### config.mk
export PLATFORM = ihp-sg13g2
export DESIGN_NAME = mem_arbiter
export DESIGN_NICKNAME = d
export VERILOG_FILES = /design/src/rtl/mem_arbiter.sv
export SDC_FILE = /design/constraint.sdc
export NUM_CORES = 1
export LEC_CHECK = 0
export ABC_AREA = 1
export CAP_MARGIN = 30
export CORE_MARGIN = 20
export CORE_UTILIZATION = 58
export DETAILED_ROUTE_END_ITERATION = 7
export DONT_BUFFER_PORTS = 1
export PLACE_DENSITY = 0.76
export SYNTH_ARGS = -nofsm -noshare
export SYNTH_HDL_FRONTEND = slang
export SYNTH_SLANG_ARGS = --single-unit
### constraint.sdc
create_clock -name clk -period 6.2 [get_ports clk]
set_input_delay 0.62 -clock clk [delete_from_list [all_inputs] [get_ports clk]]
set_output_delay 0.62 -clock clk [all_outputs]
set_load 0.03 [all_outputs]
### src/rtl/mem_arbiter.sv
// Shared memory port arbiter: merges NUM_PORTS valid/ready requesters onto one
// single-outstanding memory bus using fixed-priority or round-robin selection.
module mem_arbiter #(
  parameter int unsigned XLEN      = 32,
  parameter int unsigned NUM_PORTS = 2,
  parameter int unsigned RR_MODE   = 0
) (
  input  logic                        clk,
  input  logic                        rst,
  input  logic [NUM_PORTS-1:0]        req_valid,
  output logic [NUM_PORTS-1:0]        req_ready,
  input  logic [NUM_PORTS-1:0]        req_we,
  input  logic [NUM_PORTS*XLEN-1:0]   req_addr,
  input  logic [NUM_PORTS*XLEN-1:0]   req_wdata,
  input  logic [NUM_PORTS*XLEN/8-1:0] req_wstrb,
  output logic [NUM_PORTS-1:0]        resp_valid,
  output logic [XLEN-1:0]             resp_rdata,
  output logic                        mem_valid,
  input  logic                        mem_ready,
  output logic                        mem_we,
  output logic [XLEN-1:0]             mem_addr,
  output logic [XLEN-1:0]             mem_wdata,
  output logic [XLEN/8-1:0]           mem_wstrb,
  input  logic                        mem_rvalid,
  input  logic [XLEN-1:0]             mem_rdata
);
  localparam int unsigned SW = XLEN / 8;
  localparam int unsigned PW = (NUM_PORTS > 1) ? $clog2(NUM_PORTS) : 1;

  typedef enum logic [1:0] {ST_IDLE, ST_ISSUE, ST_WAIT} state_e;

  state_e          state_q, state_d;
  logic [PW-1:0]   grant_q, grant_d;
  logic [PW-1:0]   rr_ptr_q, rr_ptr_d;
  logic            we_q, we_d;
  logic [XLEN-1:0] addr_q, addr_d;
  logic [XLEN-1:0] wdata_q, wdata_d;
  logic [SW-1:0]   wstrb_q, wstrb_d;

  logic [XLEN-1:0] addr_a  [NUM_PORTS];
  logic [XLEN-1:0] wdata_a [NUM_PORTS];
  logic [SW-1:0]   wstrb_a [NUM_PORTS];

  logic [PW-1:0]   start;
  logic [PW-1:0]   sel;
  logic            found;
  int unsigned     idx;

  // Split the flattened request buses into per-channel views.
  for (genvar i = 0; i < NUM_PORTS; i++) begin : g_unpack
    assign addr_a[i]  = req_addr[i*XLEN +: XLEN];
    assign wdata_a[i] = req_wdata[i*XLEN +: XLEN];
    assign wstrb_a[i] = req_wstrb[i*SW +: SW];
  end

  // First valid channel at or after the start pointer, wrapping.
  always_comb begin
    start = (RR_MODE != 0) ? rr_ptr_q : '0;
    sel   = '0;
    found = 1'b0;
    idx   = 0;
    for (int unsigned i = 0; i < NUM_PORTS; i++) begin
      idx = 32'(start) + i;
      if (idx >= NUM_PORTS) idx = idx - NUM_PORTS;
      if (!found && req_valid[PW'(idx)]) begin
        found = 1'b1;
        sel   = PW'(idx);
      end
    end
  end

  always_comb begin
    state_d    = state_q;
    grant_d    = grant_q;
    rr_ptr_d   = rr_ptr_q;
    we_d       = we_q;
    addr_d     = addr_q;
    wdata_d    = wdata_q;
    wstrb_d    = wstrb_q;
    req_ready  = '0;
    resp_valid = '0;
    resp_rdata = '0;
    case (state_q)
      ST_IDLE: begin
        // Grant is suppressed while reset is held so outputs read zero.
        if (found && !rst) begin
          req_ready[sel] = 1'b1;
          grant_d        = sel;
          we_d           = req_we[sel];
          addr_d         = addr_a[sel];
          wdata_d        = wdata_a[sel];
          wstrb_d        = wstrb_a[sel];
          state_d        = ST_ISSUE;
        end
      end
      ST_ISSUE: begin
        if (mem_ready) state_d = ST_WAIT;
      end
      ST_WAIT: begin
        if (mem_rvalid) begin
          resp_valid[grant_q] = 1'b1;
          resp_rdata          = mem_rdata;
          state_d             = ST_IDLE;
          if (RR_MODE != 0) begin
            rr_ptr_d = (grant_q == PW'(NUM_PORTS - 1)) ? '0 : grant_q + PW'(1);
          end
        end
      end
      default: state_d = ST_IDLE;
    endcase
  end

  always_ff @(posedge clk or posedge rst) begin
    if (rst) begin
      state_q  <= ST_IDLE;
      grant_q  <= '0;
      rr_ptr_q <= '0;
      we_q     <= 1'b0;
      addr_q   <= '0;
      wdata_q  <= '0;
      wstrb_q  <= '0;
    end else begin
      state_q  <= state_d;
      grant_q  <= grant_d;
      rr_ptr_q <= rr_ptr_d;
      we_q     <= we_d;
      addr_q   <= addr_d;
      wdata_q  <= wdata_d;
      wstrb_q  <= wstrb_d;
    end
  end

  assign mem_valid = (state_q == ST_ISSUE);
  assign mem_we    = we_q;
  assign mem_addr  = addr_q;
  assign mem_wdata = wdata_q;
  assign mem_wstrb = wstrb_q;

endmodule

Word level (Yosys, flattened, before mapping)
Index checks and enable logic that the tools add are counted.

word-level totals
  bits in registers = 72
  bits of input ports = 176
  output and inout port bits = 106
  logic and storage cells = 54

operators by class
  order comparisons = 5
  equality and inequality tests = 5
  mux-type cells = 28
  bitwise operators = 1
  reductions and logical operators = 9

operators with widths
  kind                  count
  $mux W32              8
  $mux W2               7
  $mux W4               3
  $mux W1               7
  $pmux W2 S3           1
  $logic_and A1 B1 Y1   4
  $lt A1 B2 Y1 const B  2
  $ne A2 B2 Y1 const B  2
  $reduce_and A3 Y1     1
  $demux W1 S1          2
  $eq A2 B1 Y1 const B  1
  $eq A2 B2 Y1 const B  1
  $ge A1 B1 Y1 const B  2
  $ge A2 B2 Y1 const B  1
  $logic_not A1 Y1      2
  $logic_not A2 Y1      1
  $ne A2 B1 Y1 const B  1
  $not A1 Y2            1
  $reduce_and A2 Y1     1

Longest topological paths before layout
Gate-level depths: netlist of the first run.

  depth after elaboration = 10
  gate-level depth with buffers = 8
  mapped depth without buffers = 6

Worst setup path after synthesis of the first run
OpenSTA, ideal clock, no wires.

  path type = input to output
  from = input rst
  to = output req_ready[1]
  arrival = 2,290 ps
  required time = 5,580 ps
  slack = 3,290 ps
  stages on the path = 7
  buffers on the path = 2
  path through = inv_1 nand2_2 nor2_2 buf_8 buf_16 nand2_2 inv_2

on the way
  cells in the longest elaborated chain, start to end = 4

RTL lines
  item                        line  text
  start: declaration          9     input logic rst,
  $logic_not A1 Y1 (no line)  n/a
  $logic_and A1 B1 Y1         86    if (found && !rst) begin
  $mux W2                     86
  $mux W2                     83    case (state_q)
  end: declaration            11    output logic [NUM_PORTS-1:0] req_ready,

No other way between the ends.

Worst setup path after layout of the first run
  from = input mem_rvalid
  to = output resp_rdata[7]

on the way
  cells in the longest elaborated chain, start to end = 2

RTL lines
  item                line  text
  start: declaration  24    input logic mem_rvalid,
  $mux W32            100   if (mem_rvalid) begin
  $mux W32            83
  end: declaration    17    output logic [XLEN-1:0] resp_rdata,

No other way between the ends.

==> impl_metrics.json, run 1 <==
{
  "outcome": "finished with violations",
  "violations": "max-fanout violations",
  "drive_above_1_share_pct": 37.0,
  "routed-wl-metal3_um": 9270,
  "placedCellCount": 597,
  "setup-violations-final": 0,
  "min-delay-start": "grant_q$_DFFE_PP0P_",
  "grt_usage_pct": 9.24,
  "top_layer_used": "Metal4",
  "grt_start_max_net_pins": 72,
  "wire_per_inst_um": 31.4,
  "clk_latency_ns": 0.33,
  "chipWidth_um": 165,
  "fin_util_pct": 58.0,
  "crit_fanout": 8,
  "cts_tree": "built",
  "wl_metal2_um": 9930,
  "ys.flop_type": "dfrbpq_1",
  "rsz0062_at_grt": "no",
  "path_class": "input pin to primary output",
  "cts_root_buf": "buf_4",
  "whs_ns": 0.319,
  "synth_common_cells": "nand2_2 (207), nand2_1 (146), dfrbpq_1 (72), nand3_1 (70), nor2b_1 (33)",
  "stdcell_count": 622,
  "via_count": 3668,
  "nWellTaps": 0,
  "synth_most_common_cell": "nand2_2",
  "drv_fanout": 1,
  "fin_crit_sh_pct": 32.8,
  "dieHeight_um": 165,
  "vias_per_cell": 5.90,
  "cp.arrival_ns": 1.42,
  "hold_viol_final": 0,
  "grt_pass1_wl_um": 27800,
  "dpl.hpwl_um": 16700,
  "yosysSeqAreaShare_pct": 39.1,
  "synth-seq-cells": 72,
  "initial_utilization_pct": 60.0,
  "avgSynthCellArea_um2": 15.4,
  "leakage_uw": 0.446,
  "ys.warnings.count": 1,
  "antenna_found_initial": 0,
  "numClockSinks": 72,
  "postSynthCellCount": 586,
  "regToRegSetupSlack_ns": 4.65,
  "dpl-instance-area_um2": 8290,
  "fill_cells": 828,
  "yosys.area.top_type": "dfrbpq_1",
  "clk_pin_slew_ns": 0.03,
  "synth_top_area_share_pct": 39.1,
  "cts_resized": 0,
  "ir_drop_mv": 5.46,
  "cts_made_buffers": 17,
  "cp.required_ns": 5.58,
  "endpoint_kind": "primary output",
  "ant_nets": 0,
  "reg2reg_to": "mem_addr[0]$_DFFE_PP0P_",
  "grt-ovfl-total": 0,
  "drt_iter0_markers": 165,
  "period_needed_ns": 2.04,
  "htreeDepth": 4,
  "wl_metal4_um": 349,
  "drc": 0,
  "clock_path_buffers": 2,
  "nets": 792,
  "p_per_area_nw_per_um2": 222,
  "skew_ns": 0.00444,
  "routed_wl_um": 19500,
  "synthesis.area_um2": 9030,
  "cts_setup_buffers": 0,
  "dieArea_um2": 27100,
  "fmax_mhz": 491,
  "ios": 282,
  "syn-num-nets": 762,
  "num_antenna_cells": 0,
  "grt_pass1_vias": 3673,
  "cts-hold-fix-buffers": 0,
  "reg2reg_depth": 8,
  "hp-class": "flop to flop",
  "syn_to_final_growth_pct": -3.34,
  "port_buffers": 0,
  "tightestPinTransition_ns": 0.335,
  "hold_end": "grant_q$_DFFE_PP0P_",
  "rows": 32,
  "cap_violations": 0,
  "tns_ns": 0,
  "reg2reg_from": "state_q[1]$_DFFE_PP0P_",
  "slew_headroom_pct": 86.7,
  "slew_viol_final": 0,
  "synth_area_leaders": "dfrbpq_1 (39%), nand2_2 (25%), nand2_1 (12%)",
  "fp.coreArea_um2": 15000,
  "final_cell_area_um2": 8730,
  "whs_path_depth": 2,
  "place_congestion": 0.596,
  "dr.pass1.iters": 4,
  "ys_types": 16,
  "cp-start-kind": "input pin"
}
## worst max path at each step
| stage | startpoint | cells after the start | end |
|---|---|---|---|
| 2_1_floorplan | rst | 7 | req_ready[1] |
| 3_3_place_gp | mem_rvalid | 4 | resp_rdata[22] |
| 3_5_place_dp | rst | 8 | mem_addr[0]$_DFFE_PP0P_ |
| 4_1_cts | mem_rvalid | 4 | resp_rdata[23] |
| 5_1_grt | state_q[0]$_DFFE_PP0P_ | 5 | resp_rdata[22] |
| 6_report | mem_rvalid | 4 | resp_rdata[7] |
## stage by stage
stage / total power, µW / setup WS (ns)
floorplan: 1610 / 3.29
global placement: 1610 / 4.21
detailed placement: 1630 / 4.18
CTS: 1960 / 4.18
global route: 2030 / 4.07
finish: 1940 / 4.16
## cells in the final DEF (no fill, tap or decap)
| cell | instances |
|---|---|
| inv_2 | 1 |
| dfrbpq_1 | 72 |
| o21ai_1 | 2 |
| nand2_1 | 146 |
| buf_1 | 54 |
| nor2b_1 | 33 |
| nand3_1 | 70 |
| inv_1 | 12 |
| buf_4 | 1 |
| nand2b_1 | 1 |
| nor2_2 | 4 |
| buf_8 | 16 |
| inv_4 | 1 |
| nor2_1 | 2 |
| nand2_2 | 207 |
## worst max-delay path: stages
cell,delay [ns]
nand3_1,0.19
buf_1,0.18
buf_1,0.15
nor2b_1,0.27
## report_power, final
group	switching, µW	internal, µW
Clock	128	198
Combinational	217	158
Sequential	318	919
Total	662	1270
## kinds of logic after synthesis
logic type / Yosys count / synth area share, %
and+or+nand+nor: 463 / 47.8
AOI/OAI and AO/OA: 2 / 0.201
buffers and inverters: 49 / 12.9
DFF: 72 / 39.1
## per-layer routing
| metal | up-vias | track usage, % |
|---|---|---|
| Metal1 | 1931 | - |
| Metal2 | 1654 | 22.9 |
| Metal3 | 83 | 14.9 |
| Metal4 | 0 | 0.0847 |
| Metal5 | - | 0 |
## state kept, by name, summed over array words and instances, names as in the netlist
name and flops:
mem_addr 32, mem_wstrb 4, state_q 2, mem_wdata 32, grant_q 1, mem_we 1
## cell type report
| cell class | instances | area [µm²] | share of cell area (%) |
|---|---|---|---|
| Clock buffer | 17 | 392 | 4.49 |
| Inverter | 6 | 39.9 | 0.457 |
| Sequential cell | 72 | 3530 | 40.4 |
| Timing Repair Buffer | 54 | 392 | 4.49 |
| Clock inverter | 8 | 43.5 | 0.499 |
| Multi-Input combinational cell | 465 | 4330 | 49.6 |
Note: power is estimated with default switching activity, not from simulation.
==> run 2, diff against run 1 <==
Clock period 6.2 ns to 2.1 ns, I/O delays scaled along.
==> run 2 against run 1 <==
  * The flow still finishes with violations (max-fanout violations)
  * Critical path type is now flop to primary output
  * Via count is 2.4% higher
  * Critical endpoint is now resp_rdata[30]
  * Combinational power rose to 3.1 times the previous value
  * Critical path depth is 2 higher
  * Setup slack got worse by 3.6 ns
  * First-iteration DRC count is 19% higher
==> impl_metrics.json, run 2 (synthesis gave the netlist of run 1 again) <==
{
  "cp.required_ns": 1.89,
  "cp_slowest_cell": "dfrbpq_1",
  "path_class": "flop to primary output",
  "final_common_cell": "nand2_2",
  "cts_root_buf": "buf_4",
  "leakage_uw": 0.421,
  "cts_tree": "built",
  "preCtsSetupSlack_ns": 0.695,
  "syn_to_final_growth_pct": 0.181,
  "period_needed_ns": 1.56,
  "crit_chain": "inv_1 -> nand3_1 -> buf_1 -> buf_1 -> nor2b_1 -> buf_1",
  "tightestPinTransition_ns": 0.322,
  "final_cell_mix": "nand2_2 (207), nand2_1 (146), buf_1 (90)",
  "grt_start_max_net_pins": 72,
  "drv_fanout": 1,
  "wire_per_inst_um": 29.7,
  "slew_headroom_pct": 87.1,
  "hold_viol_final": 0,
  "violations": "max-fanout violations",
  "cts_resized": 0,
  "endpoint_kind": "primary output",
  "routed_wl_um": 19700,
  "clk_pin_slew_ns": 0.04,
  "cp_common_cell": "buf_1",
  "grt_usage_pct": 9.39,
  "p_per_area_nw_per_um2": 637,
  "dieArea_um2": 27100,
  "setup_slack_ns": 0.542,
  "tns_ns": 0,
  "numClockSinks": 72,
  "drt_iter0_markers": 197,
  "ir_drop_mv": 11.0,
  "fp.coreArea_um2": 15000,
  "fmax_mhz": 642,
  "cp_slowest_stage_delay_ns": 0.19,
  "cp.arrival_ns": 1.35,
  "hp-class": "input pin to flop",
  "rows": 32,
  "dr.pass1.iters": 4,
  "ios": 282,
  "place_congestion": 0.594,
  "grt_pass1_wl_um": 28000,
  "dpl.hpwl_um": 16700,
  "clock_path_buffers": 2,
  "drive_above_1_share_pct": 35.0,
  "nWellTaps": 0,
  "htreeDepth": 4,
  "cp-start-kind": "flop",
  "clk_latency_ns": 0.33,
  "skew_ns": 0.00530,
  "via_count": 3757,
  "nets": 832,
  "num_antenna_cells": 0,
  "slew_viol_final": 0,
  "cap_violations": 0,
  "rsz0062_at_grt": "no",
  "setup-violations-final": 0,
  "dieHeight_um": 165,
  "chipWidth_um": 165,
  "vias_per_cell": 5.68,
  "ant_nets": 0,
  "cts_made_buffers": 17,
  "fin_crit_sh_pct": 74.2,
  "antenna_found_initial": 0,
  "initial_utilization_pct": 60.0,
  "crit_fanout": 8,
  "port_buffers": 0,
  "grt_pass1_vias": 3728,
  "drc": 0,
  "outcome": "finished with violations",
  "grt-ovfl-total": 0
}
==> run 2: layer usage <==
layer | global-route usage (%) | wire, µm
Metal2 | 23.5 | 10200
Metal4 | 0 | 272
Metal5 | 0 | 0
Metal3 | 15.0 | 9240
==> run 2: power breakdown <==
part	total, µW	internal [µW]	switching (µW)
clock	962	584	377
sequential	3650	2710	938
combinational	1150	494	654
==> run 2: repair_timing <==
item	CTS	global route
endpoints found under the setup margin	0	0
hold buffers	2	0
hold endpoints to repair	2	0
setup buffers	0	0
==> run 2: final cells by class <==
class | count | area, µm²
Clock inverter | 8 | 43.5
Timing Repair Buffer | 94 | 709
Fill cell | 844 | 5990
Multi-Input combinational cell | 465 | 4330
Inverter | 6 | 39.9
Sequential cell | 72 | 3530
Clock buffer | 17 | 392
==> run 2: metrics by stage <==
stage                     instance area [µm²]  power (µW)  utilization, %  std cells  hold WS (ns)
after floorplan                          9030        4760               -        586         0.283
after global placement                   8580        4790            57.0        635         0.300
after detailed placement                 8580        4840            57.0        635         0.298
after CTS                                9040        5820            60.1        662        0.0442
after global routing                     9040        6030            60.1        662        0.0365
final                                    9040        5760            60.1        662        0.0586
==> run 2: worst paths after layout <==
path                                        startpoint                         to  slack [ns]  depth (start not counted)
worst max-delay path            state_q[0]$_DFFE_PP0P_             resp_rdata[30]        0.54                          6
worst min-delay path                      req_addr[11]   mem_addr[11]$_DFFE_PP0P_        0.06                          4
worst max register to register  state_q[1]$_DFFE_PP0P_   mem_addr[31]$_DFFE_PP0P_        0.85                          7
worst min register to register     grant_q$_DFFE_PP0P_        grant_q$_DFFE_PP0P_        0.33                          2
max in group asynchronous                          rst    mem_addr[0]$_DFFE_PP0P_        1.08                          5
min in group asynchronous                          rst  mem_wdata[10]$_DFFE_PP0P_        0.10                          1
==> run 2: worst max-delay path: cells and delay by family (launching register included) <==
kind	cells	cell delay (ns)
buffers and inverters	4	0.56
DFF	1	0.19
and+or+nand+nor	2	0.27
==> run 3, diff against run 2 <==
Settings changed: PLACE_DENSITY 0.76 to 0.79.
Clock period 2.1 ns to 1.25 ns, I/O delays scaled along.
==> run 3 against run 2 <==
  * The run ends with max-fanout violations, negative setup slack unresolved
  * Combinational power up 140%
  * Wire length up 50%
  * Critical path depth unchanged
  * Die area unchanged
  * Hold slack worse by 0.039 ns
  * Register-to-register slack worse by 0.80 ns
  * Clock skew down 0.0036 ns
  * First-iteration DRC count rose to 2.5 times the previous value
  * Sequential power up 69%
  * Non-clock buffer count up 149
  * Critical endpoint is now resp_rdata[1]
  * Largest cell class unchanged
==> impl_metrics.json, run 3 (synthesis gave the netlist of run 1 again) <==
{
  "outcome": "finished with violations",
  "violations": "max-fanout violations, negative setup slack",
  "seqPwrFrac_pct": 58.4,
  "grt-ovfl-total": 0,
  "p_comb_share_pct": 26.5,
  "fin_crit_sh_pct": 104,
  "crit_cells": 6,
  "fin_total_pwr_uw": 10600,
  "nets": 981,
  "final_cell_mix": "nand2_2 (207), nand2_1 (146), dlygate4sd3_1 (128)",
  "final_common_cell": "nand2_2",
  "rows": 32,
  "drt_iter0_markers": 499,
  "wl_metal2_um": 14700,
  "vias_per_cell": 6.44,
  "via_count": 5222,
  "reg2reg_from": "state_q[1]$_DFFE_PP0P_",
  "grt_start_max_net_pins": 72,
  "period_needed_ns": 1.30,
  "hp-class": "input pin to flop",
  "dieArea_um2": 27100,
  "skew_ns": 0.00170,
  "leakage_uw": 0.332,
  "cts_made_buffers": 17,
  "wl_metal4_um": 3030,
  "routed_wl_um": 29500,
  "ant_nets": 0,
  "fmax_mhz": 771,
  "initial_utilization_pct": 60.0,
  "final_cell_area_um2": 12000,
  "reg2reg_depth": 5,
  "whs_ns": 0.0197,
  "ios": 282,
  "cp.buffers_inverters": 4,
  "p_per_area_nw_per_um2": 881,
  "slew_headroom_pct": 89.5,
  "num_antenna_cells": 0,
  "ir_drop_mv": 34.9,
  "clk_latency_ns": 0.32,
  "clk_pin_slew_ns": 0.03,
  "slew_viol_final": 0,
  "cp.required_ns": 1.12,
  "p_int_uw": 6930,
  "dieHeight_um": 165,
  "cp-start-kind": "flop",
  "cp_common_cell": "buf_2",
  "switching_share_pct": 34.6,
  "crit_fanout": 8,
  "nWellTaps": 0,
  "tns_ns": -0.108,
  "cp.arrival_ns": 1.17,
  "path_class": "flop to primary output",
  "grt_usage_pct": 12.3,
  "port_buffers": 0,
  "reg2reg_to": "state_q[1]$_DFFE_PP0P_",
  "cp_slowest_stage_delay_ns": 0.19,
  "fill_cells": 531,
  "crit_end": "resp_rdata[1]",
  "regToRegSetupSlack_ns": 0.05,
  "rsz0062_at_grt": "yes",
  "syn_to_final_growth_pct": 33.1,
  "fp.coreArea_um2": 15000,
  "cp_slowest_cell": "dfrbpq_2",
  "dpl-instance-area_um2": 8790,
  "cts_tree": "built",
  "drive_above_1_share_pct": 39.7,
  "critPathTopFamily": "buffers and inverters",
  "cap_violations": 0,
  "drc": 0,
  "drv_fanout": 1,
  "hold_viol_final": 0,
  "p_clk_share_pct": 15.2,
  "dpl.hpwl_um": 17500,
  "htreeDepth": 4,
  "routed-wl-metal3_um": 11700,
  "setup_slack_ns": -0.0474,
  "tightestPinTransition_ns": 0.263,
  "preCtsSetupSlack_ns": 0.213,
  "grt_pass1_wl_um": 36400,
  "antenna_found_initial": 0,
  "setup-violations-final": 7,
  "chipWidth_um": 165,
  "numClockSinks": 72,
  "grt_pass1_vias": 4569,
  "place_congestion": 0.607,
  "crit_path_start": "state_q[0]$_DFFE_PP0P_",
  "dr.pass1.iters": 5,
  "wire_per_inst_um": 36.4,
  "p_switching_uw": 3660,
  "endpoint_kind": "primary output",
  "cts_root_buf": "buf_4",
  "clock_path_buffers": 2,
  "crit_chain": "inv_2 -> nand3_1 -> buf_2 -> buf_8 -> nor2b_1 -> buf_2"
}
==> run 3: cell count changes in the layout (fill, tap and decap cells not counted), sizes merged <==
cell,delta
buf,+23
dlygate4sd3,+126
==> run 3: tightest hold or removal path, cell delays in order <==
cell and delay, ns:
nand3_1 0.04, nand2_1 0.07, nand2_2 0.04, nand2_2 0.03
==> run 3: per-layer routing <==
layer   GRT usage (%)  vias to the layer above  part of all wire [%]
Metal1              -                     2317                     -
Metal2           33.7                     2468                    50
Metal3           17.0                      433                    40
Metal4          0.525                        4                    10
Metal5              0                        -                 0.051
==> run 3: through the flow <==
stage,utilization (%),std cells
4_1_cts,75.5,800
6_report,79.9,811
5_1_grt,79.9,811
3_3_place_gp,58.4,645
3_5_place_dp,58.4,645
2_1_floorplan,-,586
==> run 3: power by group through the flow <==
stage | clock network (µW) | logic (µW) | registers, µW
4_1_cts | 1620 | 2380 | 6180
5_1_grt | 1710 | 2990 | 6280
2_1_floorplan | 0 | 2110 | 5870
3_3_place_gp | 0 | 1950 | 6180
3_5_place_dp | 0 | 2040 | 6200
6_report | 1610 | 2800 | 6180
==> run 3: worst min-delay path by stage <==
stage	from	to	slack, ns	depth (start not counted)
after detailed placement	mem_ready	state_q[0]$_DFFE_PP0P_	0.21	1
final	req_addr[50]	mem_addr[18]$_DFFE_PP0P_	0.02	4
after global routing	req_wdata[58]	mem_wdata[26]$_DFFE_PP0P_	0.01	4
after global placement	mem_rvalid	state_q[1]$_DFFE_PP0P_	0.22	1
after CTS	req_wstrb[6]	mem_wstrb[2]$_DFFE_PP0P_	0.002	4
after floorplan	mem_rvalid	state_q[1]$_DFFE_PP0P_	0.21	1
==> run 3: layout make-up <==
type / instances / area (µm²) / share of cell area [%]
clock buffers: 17 / 392 / 3.26
clock inverters: 8 / 43.5 / 0.362
inverters: 6 / 50.8 / 0.423
multi-input cells: 465 / 4430 / 36.9
flip-flops and latches: 72 / 3530 / 29.4
repair buffers: 243 / 3570 / 29.7
==> run 3: repair_timing <==
action / CTS / global route
hold buffers: 126 / 2
resized for setup: 12 / 91
hold endpoints to repair: 70 / 2
setup endpoints to repair: 25 / 39
pin swaps: 2 / 4
setup buffers: 4 / 9
